$ cat src/rtl/transpose_stream_buffer.sv
// Streaming matrix transpose: accepts an M x N matrix row-major, emits it column-major.
// Two banks ping-pong so one matrix can drain while the next one fills.
module transpose_stream_buffer #(
  parameter int INPUT_SIZE_1 = 4,
  parameter int INPUT_SIZE_2 = 3,
  parameter int DATA_WIDTH   = 8
) (
  input  logic                         clk,
  input  logic                         rst,
  input  logic                         in_valid,
  output logic                         in_ready,
  input  logic signed [DATA_WIDTH-1:0] in_data,
  output logic                         out_valid,
  input  logic                         out_ready,
  output logic signed [DATA_WIDTH-1:0] out_data,
  output logic                         out_last
);

  localparam int M     = INPUT_SIZE_1;
  localparam int N     = INPUT_SIZE_2;
  localparam int DEPTH = M * N;
  localparam int IW    = (M > 1) ? $clog2(M) : 1;
  localparam int JW    = (N > 1) ? $clog2(N) : 1;
  localparam int AW    = (DEPTH > 1) ? $clog2(DEPTH) : 1;

  localparam logic [IW-1:0] I_LAST = IW'(M - 1);
  localparam logic [JW-1:0] J_LAST = JW'(N - 1);

  logic signed [DATA_WIDTH-1:0] mem [2][DEPTH];

  logic [1:0]    full;
  logic          wr_bank, rd_bank;
  logic [IW-1:0] wr_i, rd_i;
  logic [JW-1:0] wr_j, rd_j;
  logic [AW-1:0] wr_addr, rd_addr;
  logic          in_hs, out_hs, wr_done, rd_done;
  logic [1:0]    set_full, clr_full;

  assign wr_addr = AW'(int'(wr_i) * N + int'(wr_j));
  assign rd_addr = AW'(int'(rd_i) * N + int'(rd_j));

  assign in_ready  = !full[wr_bank];
  assign in_hs     = in_valid && in_ready;
  assign wr_done   = in_hs && (wr_i == I_LAST) && (wr_j == J_LAST);

  assign out_valid = full[rd_bank];
  assign out_data  = out_valid ? mem[rd_bank][rd_addr] : '0;
  assign out_last  = out_valid && (rd_i == I_LAST) && (rd_j == J_LAST);
  assign out_hs    = out_valid && out_ready;
  assign rd_done   = out_hs && out_last;

  // A completing write and a completing read always target different banks,
  // so both flag updates can apply in the same cycle without conflict.
  assign set_full = {wr_done && wr_bank, wr_done && !wr_bank};
  assign clr_full = {rd_done && rd_bank, rd_done && !rd_bank};

  // NOTE: storage has no reset; the full flags alone decide whether contents are live.
  always_ff @(posedge clk) begin
    if (in_hs) mem[wr_bank][wr_addr] <= in_data;
  end

  // NOTE: all state uses non-blocking assignments so every register samples pre-edge values.
  always_ff @(posedge clk or posedge rst) begin
    if (rst) begin
      wr_bank <= 1'b0;
      wr_i    <= '0;
      wr_j    <= '0;
    end else if (in_hs) begin
      if (wr_j == J_LAST) begin
        wr_j <= '0;
        if (wr_i == I_LAST) begin
          wr_i    <= '0;
          wr_bank <= ~wr_bank;
        end else begin
          wr_i <= wr_i + IW'(1);
        end
      end else begin
        wr_j <= wr_j + JW'(1);
      end
    end
  end

  // Read side walks rows fastest, which yields the column-major (transposed) order.
  always_ff @(posedge clk or posedge rst) begin
    if (rst) begin
      rd_bank <= 1'b0;
      rd_i    <= '0;
      rd_j    <= '0;
    end else if (out_hs) begin
      if (rd_i == I_LAST) begin
        rd_i <= '0;
        if (rd_j == J_LAST) begin
          rd_j    <= '0;
          rd_bank <= ~rd_bank;
        end else begin
          rd_j <= rd_j + JW'(1);
        end
      end else begin
        rd_i <= rd_i + IW'(1);
      end
    end
  end

  always_ff @(posedge clk or posedge rst) begin
    if (rst) full <= 2'b00;
    else     full <= (full | set_full) & ~clr_full;
  end

endmodule

$ cat config.mk
export PLATFORM = asap7
export DESIGN_NAME = transpose_stream_buffer
export DESIGN_NICKNAME = d
export VERILOG_FILES = /design/src/rtl/transpose_stream_buffer.sv
export SDC_FILE = /design/constraint.sdc
export NUM_CORES = 1
export LEC_CHECK = 0
export ABC_AREA = 1
export BUFFER_PORTS_ARGS = -buffer_cell BUFx3_ASAP7_75t_R
export CAP_MARGIN = 40
export CELL_PAD_IN_SITES_DETAIL_PLACEMENT = 0
export CELL_PAD_IN_SITES_GLOBAL_PLACEMENT = 1
export CORE_ASPECT_RATIO = 0.6
export CORE_MARGIN = 1
export CORE_UTILIZATION = 54
export CORNER = TC
export DETAILED_ROUTE_END_ITERATION = 16
export GPL_ROUTABILITY_DRIVEN = 1
export PLACE_DENSITY = 0.92
export REMOVE_ABC_BUFFERS = 1
export SLEW_MARGIN = 15
export SYNTH_ARGS = -nofsm -noshare
export SYNTH_HDL_FRONTEND = slang
export SYNTH_SLANG_ARGS = --single-unit
$ cat constraint.sdc
# times in ps, capacitances in fF
create_clock -name clk -period 830 [get_ports clk]
set_input_delay 83 -clock clk [delete_from_list [all_inputs] [get_ports clk]]
set_output_delay 83 -clock clk [all_outputs]
set_load 10 [all_outputs]
==> results.py, run 1 <==
metrics = {
    "worst_setup_path": {
        "cp.arrival_ps": 542,
        "critPathMaxStageDelay_ps": 98,
        "crit_top_cell": "OAI21x1",
        "cp-start-kind": "flop",
        "cp_max_fo": 19,
        "crit_chain": "NOR2x1 > OAI21x1 > NAND3x2 > OAI21x1 > INVx4 > AOI21x1 > OAI21x1 > AOI21x1 > BUFx3",
        "worstSetupPathType": "reg2out",
        "crit_slowest_cell": "DFFASRHQNx1",
        "required_ps": 747,
        "worst_setup_path_end_kind": "primary output",
    },
    "detailed_routing": {
        "drtPass1Iterations": 4,
        "wl_m2_um": 1430,
        "vias_per_cell": 7.69,
        "routed_wirelength_um": 3160,
        "ant_nets": 0,
        "wl_per_cell_um": 2.36,
        "route.m3.wl_um": 1320,
        "top_layer": "M5",
        "wl_m4_um": 369,
        "drcViolationCount": 0,
        "num_vias": 10300,
        "drt_iter0_markers": 279,
    },
    "finish": {
        "final_cells": 1342,
        "final_cell_mix": "NOR2x1, DFFHQNx1, NAND2x1",
        "layout_commonest_cell": "NOR2x1",
        "synthToLayoutAreaGrowth_pct": 1.86,
        "fin_nets": 1251,
        "layout-drive-gt1-share_pct": 14.5,
        "final_util_pct": 55.8,
        "antennaDiodeCount": 0,
        "fillers": 1474,
    },
    "die": {
        "start_util_pct": 54.7,
        "rows": 49,
        "core_um2": 294,
        "die_h_um": 15.4,
        "die_width_um": 24.3,
        "io_pins": 23,
        "die-area_um2": 373,
    },
    "power_and_ir_drop": {
        "power.net_switching_uw": 839,
        "power.density_mw_per_mm2": 11400,
        "p_int_uw": 1030,
        "p_clk_share_pct": 11.2,
        "p_comb_share_pct": 56.0,
        "switching_share_pct": 44.8,
        "p_seq_share_pct": 32.8,
        "p_leak_uw": 0.136,
        "ir_drop_mv": 4.11,
    },
    "yosys": {
        "synth-seq-area-share_pct": 37.7,
        "synth-main-ff-cell": "DFFHQNx1",
        "syn_area_per_cell_um2": 0.126,
        "yosys_warnings": 1,
        "post_synth_num_cell_types": 35,
        "ys_ff_latch": 204,
        "syn_area_um2": 161,
        "syn_inst": 1271,
        "async_flop_share_pct": 5.88,
    },
    "global_routing": {
        "grt_pass1_wl_um": 4850,
        "first_global_vias": 8930,
        "grt_max_degree": 125,
        "overflow": 0,
        "grtUsageTotal_pct": 10.4,
    },
    "sta": {
        "slew_violations": 0,
        "timing.final.crit_share_pct": 75.3,
        "setup_violations": 0,
        "worst_slack_ps": 205,
        "fmax_ghz": 1.60,
        "hold_viol": 0,
        "min_period_ps": 625,
        "worstMarginPinSlew_ps": 285,
        "rsz0062_at_grt": "no",
        "slew_headroom_pct": 11.1,
        "finClkSkew_ps": 6.85,
    },
    "clock_tree": {
        "clock_latency_ps": 80,
        "cts_tree": "built",
        "cts.clk_slew.worst_paths_ps": 19,
        "cts_hold_buf": 0,
        "cts_max_level": 1,
        "cts.path.max_buffers": 3,
        "postCtsSetupBuffers": 0,
        "cts_buffers": 12,
        "cts_sinks": 204,
        "ctsResizeCount": 0,
        "root_buffer": "BUFx8",
    },
    "job": {
        "drv_cap": 0,
    },
    "status": {
        "status": "complete, no violations",
    },
    "placed_design": {
        "post-place-ws_ps": 295,
        "io_buffers": 22,
        "gp_congestion": 0.578,
        "dp_cells": 1322,
        "hpwl_um": 2190,
    },
    "min_path": {
        "hold_path.class": "in2async",
    },
}
## area by class of cell
class                   instances  area, um2  area share (%)
clock inverters                 2      0.292           0.178
flip-flops and latches        204       60.5            37.0
multi-input cells             875       87.9            53.7
inverters                     105       4.69            2.87
repair buffers                 28       2.74            1.67
tie cells                      12      0.525           0.321
well taps                      98       2.86            1.75
clock buffers                  18       4.18            2.56
## metal layers
layer | track usage (%) | up-vias
M6 | 0 | 0
M2 | 29.3 | 5753
M4 | 2.64 | 45
M1 | - | 3990
M7 | 0 | -
M3 | 17.9 | 528
M5 | 1.08 | 0
## worst max-delay path, delay by kind of cell, from the launching register on
kind            cells  cell delay (ps)
simple gates        2              117
compound gates      5              163
buf+inv             2               76
flops               1               98
## kinds of logic (layout without fill, tap and decap cells)
family | Yosys count | after routing | share of synthesized area (%)
simple gates | 448 | 448 | 26.9
fa+ha+maj | 1 | 1 | 0.127
flops | 204 | 204 | 37.7
compound gates | 414 | 414 | 26.5
buf+inv | 191 | 153 | 7.63
xor+xnor | 12 | 12 | 1.21
other cells | 1 | 12 | 0.0272
## state kept, by name, summed over array words and instances, names as in the netlist
| signal | cells |
|---|---|
| mem | 192 |
| full | 2 |
| rd_i | 2 |
| rd_j | 2 |
| wr_i | 2 |
| wr_j | 2 |
| rd_bank | 1 |
| wr_bank | 1 |
## power groups by stage
stage	logic [uW]	registers [uW]	clock network (uW)
6_report	1050	615	209
5_1_grt	1100	621	218
4_1_cts	1050	616	210
3_5_place_dp	1040	627	0
3_3_place_gp	1030	625	0
2_1_floorplan	894	647	0
## Yosys cell counts, types with 2 or more instances
library cell    n  area, um2
OA21x2         65       6.63
NAND2x1       176       15.4
INVx1         101       4.42
OAI21x1       139       16.2
NOR2x1        195       17.1
OR2x6           2      0.350
AND3x1          5      0.437
OR3x2           2      0.204
BUFx2          49       3.57
NOR2x2         11       1.60
NAND3x1        16       2.57
DFFASRHQNx1    12       4.55
DFFHQNx1      192       56.0
INVx2           3      0.175
AO21x1        167       14.6
AND2x2          9      0.787
OR3x1           3      0.262
XNOR2x2         2      0.321
BUFx6f         13       1.90
NAND2x2        23       3.35
XOR2x2          9       1.44
BUFx3          23       2.01
OA22x2          2      0.292
AOI21x1        41       4.78
## metrics by stage
step	area [um2]	TNS (ps)	hold slack [ps]	power, uW
2_1_floorplan	154	-3245	50.3	1540
3_3_place_gp	159	0	51.8	1650
3_5_place_dp	159	0	52.3	1670
4_1_cts	164	0	22.9	1870
5_1_grt	164	0	21.2	1940
6_report	164	0	23.4	1870
## final timing paths
kind	from	end	slack, ps	cells past startpoint
max in group asynchronous	rst	rd_i[1]$_DFFE_PP0P_	779	2
min in group clk	in_valid	wr_j[0]$_DFFE_PP0P_	36	3
worst max-delay path	rd_i[0]$_DFFE_PP0P_	out_data[5]	205	9
worst min register to register	mem[0][46]$_DFFE_PP_	mem[0][46]$_DFFE_PP_	51	1
worst max register to register	wr_i[0]$_DFFE_PP0P_	mem[0][37]$_DFFE_PP_	358	7
worst min-delay path	rst	full[0]$_DFF_PP0_	23	2
(Power assumes the default switching activity.)
==> run 2, diff against run 1 <==
--- a/config.mk
+++ b/config.mk
@@ -5,18 +5,18 @@
 export SDC_FILE = /design/constraint.sdc
 export NUM_CORES = 1
 export LEC_CHECK = 0
-export ABC_AREA = 1
+export ABC_AREA = 0
 export BUFFER_PORTS_ARGS = -buffer_cell BUFx3_ASAP7_75t_R
 export CAP_MARGIN = 40
 export CELL_PAD_IN_SITES_DETAIL_PLACEMENT = 0
 export CELL_PAD_IN_SITES_GLOBAL_PLACEMENT = 1
 export CORE_ASPECT_RATIO = 0.6
 export CORE_MARGIN = 1
-export CORE_UTILIZATION = 54
+export CORE_UTILIZATION = 46
 export CORNER = TC
 export DETAILED_ROUTE_END_ITERATION = 16
 export GPL_ROUTABILITY_DRIVEN = 1
-export PLACE_DENSITY = 0.92
+export PLACE_DENSITY = 0.83
 export REMOVE_ABC_BUFFERS = 1
 export SLEW_MARGIN = 15
 export SYNTH_ARGS = -nofsm -noshare
==> constraint.sdc (replaced) <==
# times in ps, capacitances in fF
create_clock -name clk -period 507 [get_ports clk]
set_input_delay 50.7 -clock clk [delete_from_list [all_inputs] [get_ports clk]]
set_output_delay 50.7 -clock clk [all_outputs]
set_load 10 [all_outputs]
==> run 2 against run 1 <==
  * Global-route usage down 0.90 points
  * Sequential cell count unchanged
  * Register-to-register slack worse by 340 ps
  * Hold slack worse by 12 ps
  * Die area up 3.7%
  * Clock power up 66%
  * Highest routed layer is now M6
  * First-iteration DRC count up 2.9%
  * Critical endpoint is now out_data[0]
  * Non-clock buffer count up 15
  * The run now ends with negative setup slack unresolved
  * Area after synthesis down 11%
  * Combinational power up 13%
  * Clock-buffer cell count up 2
==> results.py, run 2 <==
metrics = {
    "finish": {
        "fillers": 1503,
        "largest-register": "mem",
        "layout_commonest_cell": "DFFHQNx1",
        "antennaDiodeCount": 0,
        "final_cells": 1162,
        "fin_nets": 1069,
        "synthToLayoutAreaGrowth_pct": 3.85,
        "layout-drive-gt1-share_pct": 33.7,
        "final_cell_mix": "DFFHQNx1, NAND2x1, OA21x2",
        "largest_reg_flops": 192,
        "post-route-cell-area_um2": 148,
    },
    "detailed_routing": {
        "drt_iter0_markers": 287,
        "ant_nets": 0,
        "routed_wirelength_um": 3110,
        "wl_per_cell_um": 2.68,
        "drcViolationCount": 0,
        "vias_per_cell": 8.41,
        "num_vias": 9770,
        "drtPass1Iterations": 4,
    },
    "sta": {
        "min_period_ps": 520,
        "finClkSkew_ps": 6.69,
        "fmax_ghz": 1.92,
        "setup_violations": 7,
        "slew_violations": 0,
        "rsz0062_at_grt": "no",
        "timing.final.crit_share_pct": 103,
        "hold_ws_ps": 11.6,
        "worst_slack_ps": -12.7,
        "worstMarginPinSlew_ps": 208,
        "hold_viol": 0,
        "slew_headroom_pct": 35.1,
    },
    "power_and_ir_drop": {
        "p_clk_share_pct": 15.7,
        "p_leak_uw": 0.139,
        "p_comb_share_pct": 53.9,
        "p_int_uw": 1320,
        "ir_drop_mv": 4.31,
        "power.density_mw_per_mm2": 14900,
        "power.net_switching_uw": 897,
        "switching_share_pct": 40.5,
        "p_seq_share_pct": 30.4,
    },
    "die": {
        "start_util_pct": 46.6,
        "core_um2": 306,
        "die-area_um2": 387,
        "die_width_um": 24.7,
        "io_pins": 23,
        "die_h_um": 15.6,
        "rows": 50,
    },
    "job": {
        "drv_cap": 0,
    },
    "yosys": {
        "syn_area_um2": 143,
        "synth_xor_area_share_pct": 1.12,
        "synthSimpleGateAreaFrac_pct": 23.7,
        "synth-seq-area-share_pct": 42.4,
        "ys_ff_latch": 204,
        "syn_inst": 1077,
        "async_flop_share_pct": 5.88,
        "synth_top_area_share_pct": 39.3,
        "synth-main-ff-cell": "DFFHQNx1",
        "synth_area_leaders": "DFFHQNx1, NAND2x1, OA21x2",
        "synth_largest_area_cell": "DFFHQNx1",
        "synth_compound_area_share_pct": 26.8,
        "syn_area_per_cell_um2": 0.132,
        "synth_comb_area_leader": "compound AO/OA/AOI/OAI gates",
        "yosysMostFrequentCell": "DFFHQNx1",
        "yosys_warnings": 1,
        "synth_fa_ha_area_share_pct": 0.143,
        "post_synth_num_cell_types": 36,
        "synth_top_cells_by_count": "DFFHQNx1, NAND2x1, OA21x2",
    },
    "clock_tree": {
        "cts_tree": "built",
        "cts_max_level": 1,
        "clock_latency_ps": 81,
        "cts.path.max_buffers": 3,
        "cts_sinks": 204,
        "cts.clk_slew.worst_paths_ps": 19,
        "cts_buffers": 12,
        "root_buffer": "BUFx8",
    },
    "placed_design": {
        "gp_congestion": 0.601,
        "hpwl_um": 1940,
        "placedInstanceArea_um2": 143,
        "io_buffers": 22,
        "dp_cells": 1134,
    },
    "worst_setup_path": {
        "regToRegEndpoint": "mem[1][70]$_DFFE_PP_",
        "required_ps": 456,
        "reg2reg_from": "wr_i[1]$_DFFE_PP0P_",
        "rrSetupSlack_ps": 16,
        "critPathLaunch": "rd_bank$_DFFE_PP0P_",
        "reg2regPathDepth": 7,
        "worstSetupPathType": "reg2out",
        "cp.arrival_ps": 469,
        "cp-start-kind": "flop",
        "endpoint": "out_data[0]",
        "cp_max_fo": 97,
        "worst_setup_path_end_kind": "primary output",
    },
    "global_routing": {
        "grt_max_degree": 98,
        "grt_pass1_wl_um": 4670,
        "overflow": 0,
        "grtUsageTotal_pct": 9.50,
        "first_global_vias": 8258,
    },
    "status": {
        "failed_checks": "negative setup slack",
        "status": "complete, but fails checks",
    },
    "min_path": {
        "hold_path.class": "in2reg",
    },
}
[run 2: cell count changes in the layout (fill, tap and decap cells not counted), moves of 9 or more]
cell and change:
OAI21x1 -138, NOR2x1 -120, INVx1 -76, AND2x2 +73
OA21x2 +70, OA211x2 +46, AO21x1 -45, AO221x1 +33
AOI21x1 -32, NAND2x2 -21, NAND3x1 -15, NOR2x2 -11
BUFx3 +10, AND3x1 +9
[run 2: repair_timing]
item / 4_1_cts / 5_1_grt
setup endpoints to repair: 4 / 9
pin swaps: 1 / 2
resized for setup: 0 / 2
setup buffers: 1 / 5
gates cloned: 0 / 1
hold endpoints to repair: 12 / 0
hold buffers: 1 / 0
[run 2: kinds of logic (layout without fill, tap and decap cells)]
family,Yosys count,in the layout
and+or+nand+nor,380,380
AOI/OAI and AO/OA,363,363
DFF,204,204
buffers and inverters,118,91
xor gates and xnor gates,10,11
adders and majority gates,1,1
other,1,12
[run 2: final cells by class]
cell class	instances	area [um2]	share of cell area [%]
multi-input combinational	755	74.0	50.0
sequential	204	60.5	40.9
clock buffer	20	4.55	3.07
timing repair buffer	43	4.27	2.88
tap	100	2.92	1.97
inverter	28	1.30	0.876
tie	12	0.525	0.354
[run 2: metal layers]
metal | wire [um] | part of all wire (%) | GRT usage [%]
M2 | 1440 | 46 | 27.5
M3 | 1260 | 41 | 15.8
M7 | 0 | 0 | 0
M6 | 1 | 0.032 | 0
M4 | 370 | 12 | 2.63
M5 | 34 | 1.1 | 0.764
[run 2: worst max-delay path: stages, from the launching register on]
cell	delay (ps)
DFFASRHQNx1	71
BUFx10	47
OR2x2	51
OA211x2	28
AOI21x1	12
AO32x1	38
AO222x2	46
BUFx3	31
[run 2: how the worst min path moves through the flow]
stage / cells after the start / startpoint / to / slack, ps
global route: 3 / out_ready / full[1]$_DFF_PP0_ / 8
finish: 3 / out_ready / full[1]$_DFF_PP0_ / 12
global placement: 2 / mem[1][63]$_DFFE_PP_ / mem[1][63]$_DFFE_PP_ / 64
detailed placement: 2 / mem[1][83]$_DFFE_PP_ / mem[1][83]$_DFFE_PP_ / 64
CTS: 3 / out_ready / full[1]$_DFF_PP0_ / 10
floorplan: 1 / rst / full[0]$_DFF_PP0_ / 54
[run 2: power by group through the flow]
stage | clock (uW) | sequential (uW) | combinational [uW]
2_1_floorplan | 0 | 713 | 900
3_3_place_gp | 0 | 697 | 1160
3_5_place_dp | 0 | 696 | 1160
4_1_cts | 349 | 680 | 1170
5_1_grt | 361 | 677 | 1240
6_report | 347 | 674 | 1190
[run 2: metrics by stage]
| stage | power, uW | worst slack [ps] | util (%) | TNS (ps) |
|---|---|---|---|---|
| finish | 2210 | -12.7 | 48.4 | -40.2 |
| global route | 2280 | 0.336 | 48.4 | 0 |
| CTS | 2190 | 0.405 | 48.1 | 0 |
| detailed placement | 1850 | 26.5 | 46.6 | 0 |
| global placement | 1850 | 30.3 | 46.6 | 0 |
| floorplan | 1610 | -505 | - | -7830 |
==> run 3, diff against run 2 <==
--- a/config.mk
+++ b/config.mk
@@ -16,6 +16,7 @@
 export CORNER = TC
 export DETAILED_ROUTE_END_ITERATION = 16
 export GPL_ROUTABILITY_DRIVEN = 1
+export MAX_ROUTING_LAYER = M5
 export PLACE_DENSITY = 0.83
 export REMOVE_ABC_BUFFERS = 1
 export SLEW_MARGIN = 15
==> run 3 against run 2 <==
  * The run now ends clean
  * Utilization is 0.39 points higher
  * Clock skew is 0.98 ps higher
  * Power is 1.9% higher
  * Register-to-register slack better by 4 ps
  * Clock-buffer cell count is 1 lower
  * Critical path depth is 1 higher
  * First-iteration DRC count is 27% higher
  * Final cell count is 0.60% higher
  * Critical path type unchanged
  * Highest routed layer is now M5
==> results.py, run 3 (same netlist as run 2, synthesis figures left out) <==
metrics = {
    "status": {
        "status": "complete, no violations",
    },
    "sta": {
        "min_period_ps": 501,
        "slew_violations": 0,
        "worst_slack_ps": 6.44,
        "timing.final.crit_share_pct": 98.7,
        "finClkSkew_ps": 7.67,
        "fmax_ghz": 2.00,
        "slew_headroom_pct": 43.9,
        "hold_viol": 0,
        "setup_violations": 0,
        "worstMarginPinSlew_ps": 180,
    },
    "detailed_routing": {
        "num_vias": 9676,
        "routed_wirelength_um": 3100,
        "vias_per_cell": 8.28,
        "ant_nets": 0,
        "drt_iter0_markers": 365,
        "drcViolationCount": 0,
        "wl_per_cell_um": 2.65,
        "drtPass1Iterations": 4,
    },
    "global_routing": {
        "first_global_vias": 8144,
        "grt_pass1_wl_um": 4690,
        "overflow": 0,
        "grt_max_degree": 98,
        "grtUsageTotal_pct": 12.4,
    },
    "job": {
        "drv_cap": 0,
    },
    "finish": {
        "layout_commonest_cell": "DFFHQNx1",
        "largest_reg_flops": 192,
        "final_cell_mix": "DFFHQNx1, NAND2x1, OA21x2",
        "fillers": 1530,
        "layout-drive-gt1-share_pct": 34.1,
        "antennaDiodeCount": 0,
        "synthToLayoutAreaGrowth_pct": 4.69,
        "largest-register": "mem",
        "fin_nets": 1076,
        "post-route-cell-area_um2": 149,
    },
    "placed_design": {
        "io_buffers": 22,
        "post-place-ws_ps": 30.5,
        "placedInstanceArea_um2": 143,
        "gp_congestion": 0.678,
        "hpwl_um": 1940,
    },
    "worst_setup_path": {
        "cp.arrival_ps": 450,
        "required_ps": 456,
        "reg2regPathDepth": 7,
        "cp-start-kind": "flop",
        "cp_max_fo": 22,
        "worst_setup_path_end_kind": "primary output",
        "rrSetupSlack_ps": 20,
        "reg2reg_from": "wr_i[1]$_DFFE_PP0P_",
        "worstSetupPathType": "reg2out",
        "regToRegEndpoint": "mem[1][64]$_DFFE_PP_",
    },
    "clock_tree": {
        "cts_max_level": 1,
        "cts_buffers": 12,
        "ctsResizeCount": 0,
        "cts.path.max_buffers": 3,
        "cts.clk_slew.worst_paths_ps": 26,
        "cts_sinks": 204,
        "root_buffer": "BUFx8",
        "cts_tree": "built",
        "clock_latency_ps": 81,
    },
    "die": {
        "io_pins": 23,
        "start_util_pct": 46.6,
        "die_h_um": 15.6,
        "die_width_um": 24.7,
        "die-area_um2": 387,
        "rows": 50,
        "core_um2": 306,
    },
    "power_and_ir_drop": {
        "ir_drop_mv": 4.00,
        "power.density_mw_per_mm2": 15100,
        "p_leak_uw": 0.141,
    },
    "min_path": {
        "min_to": "full[1]$_DFF_PP0_",
        "min_path_cells": 3,
        "hold_path.class": "in2reg",
        "hold_start": "out_ready",
    },
}
## run 3: routing by layer
metal	GRT usage (%)	wire length [um]	part of all wire [%]
M7	-	0	0
M6	-	0	0
M5	0.892	35	1.1
M4	2.68	358	12
M3	15.7	1240	40
M2	27.7	1470	47
## run 3: final cells by class
class	count	area [um2]	share of cell area (%)
clock buffers	19	5.07	3.40
clock inverters	1	0.117	0.0781
inverters	28	1.30	0.869
multi-input cells	755	74.0	49.6
flip-flops and latches	204	60.5	40.5
well taps	100	2.92	1.95
tie cells	12	0.525	0.351
repair buffers	50	4.83	3.23
## run 3: through the flow
stage | hold WS (ps) | utilization, % | power (uW) | instances | setup TNS [ps]
floorplan | 54.3 | - | 1610 | 998 | -7830
global placement | 63.9 | 46.6 | 1850 | 1134 | 0
detailed placement | 63.9 | 46.6 | 1850 | 1134 | 0
CTS | 7.38 | 48.4 | 2240 | 1157 | -0.771
global route | 5.43 | 48.8 | 2320 | 1169 | -1.40
finish | 6.49 | 48.8 | 2260 | 1169 | 0
## run 3: power breakdown
group          leakage (uW)  internal, uW  total (uW)  switching (uW)
Clock               0.00800           212         381             169
Sequential           0.0436           610         672            62.1
Combinational        0.0897           530        1200             672
## run 3: critical path: stages, from the launching register on
cell,delay (ps)
DFFASRHQNx1,78
XOR2x2,40
AO21x2,28
NAND2x1,45
BUFx6f,40
OA211x2,37
NOR2x1,12
AO222x2,43
BUFx3,31
## run 3: worst max path at each step
stage,from,endpoint,slack (ps),cells after the start
global placement,wr_i[1]$_DFFE_PP0P_,mem[1][64]$_DFFE_PP_,32,7
finish,rd_j[1]$_DFFE_PP0P_,out_data[2],6,8
CTS,rd_j[0]$_DFFE_PP0P_,out_data[2],-0.8,6
floorplan,rd_bank$_DFFE_PP0P_,rd_bank$_DFFE_PP0P_,-505,5
global route,rd_i[0]$_DFFE_PP0P_,out_data[2],-1,8
detailed placement,wr_i[1]$_DFFE_PP0P_,mem[1][70]$_DFFE_PP_,31,7
## run 3: what timing repair did
item | 4_1_cts | 5_1_grt
cloned | 1 | 0
setup endpoints to repair | 8 | 8
hold endpoints to repair | 12 | 0
setup buffers | 1 | 12
hold buffers | 1 | 0
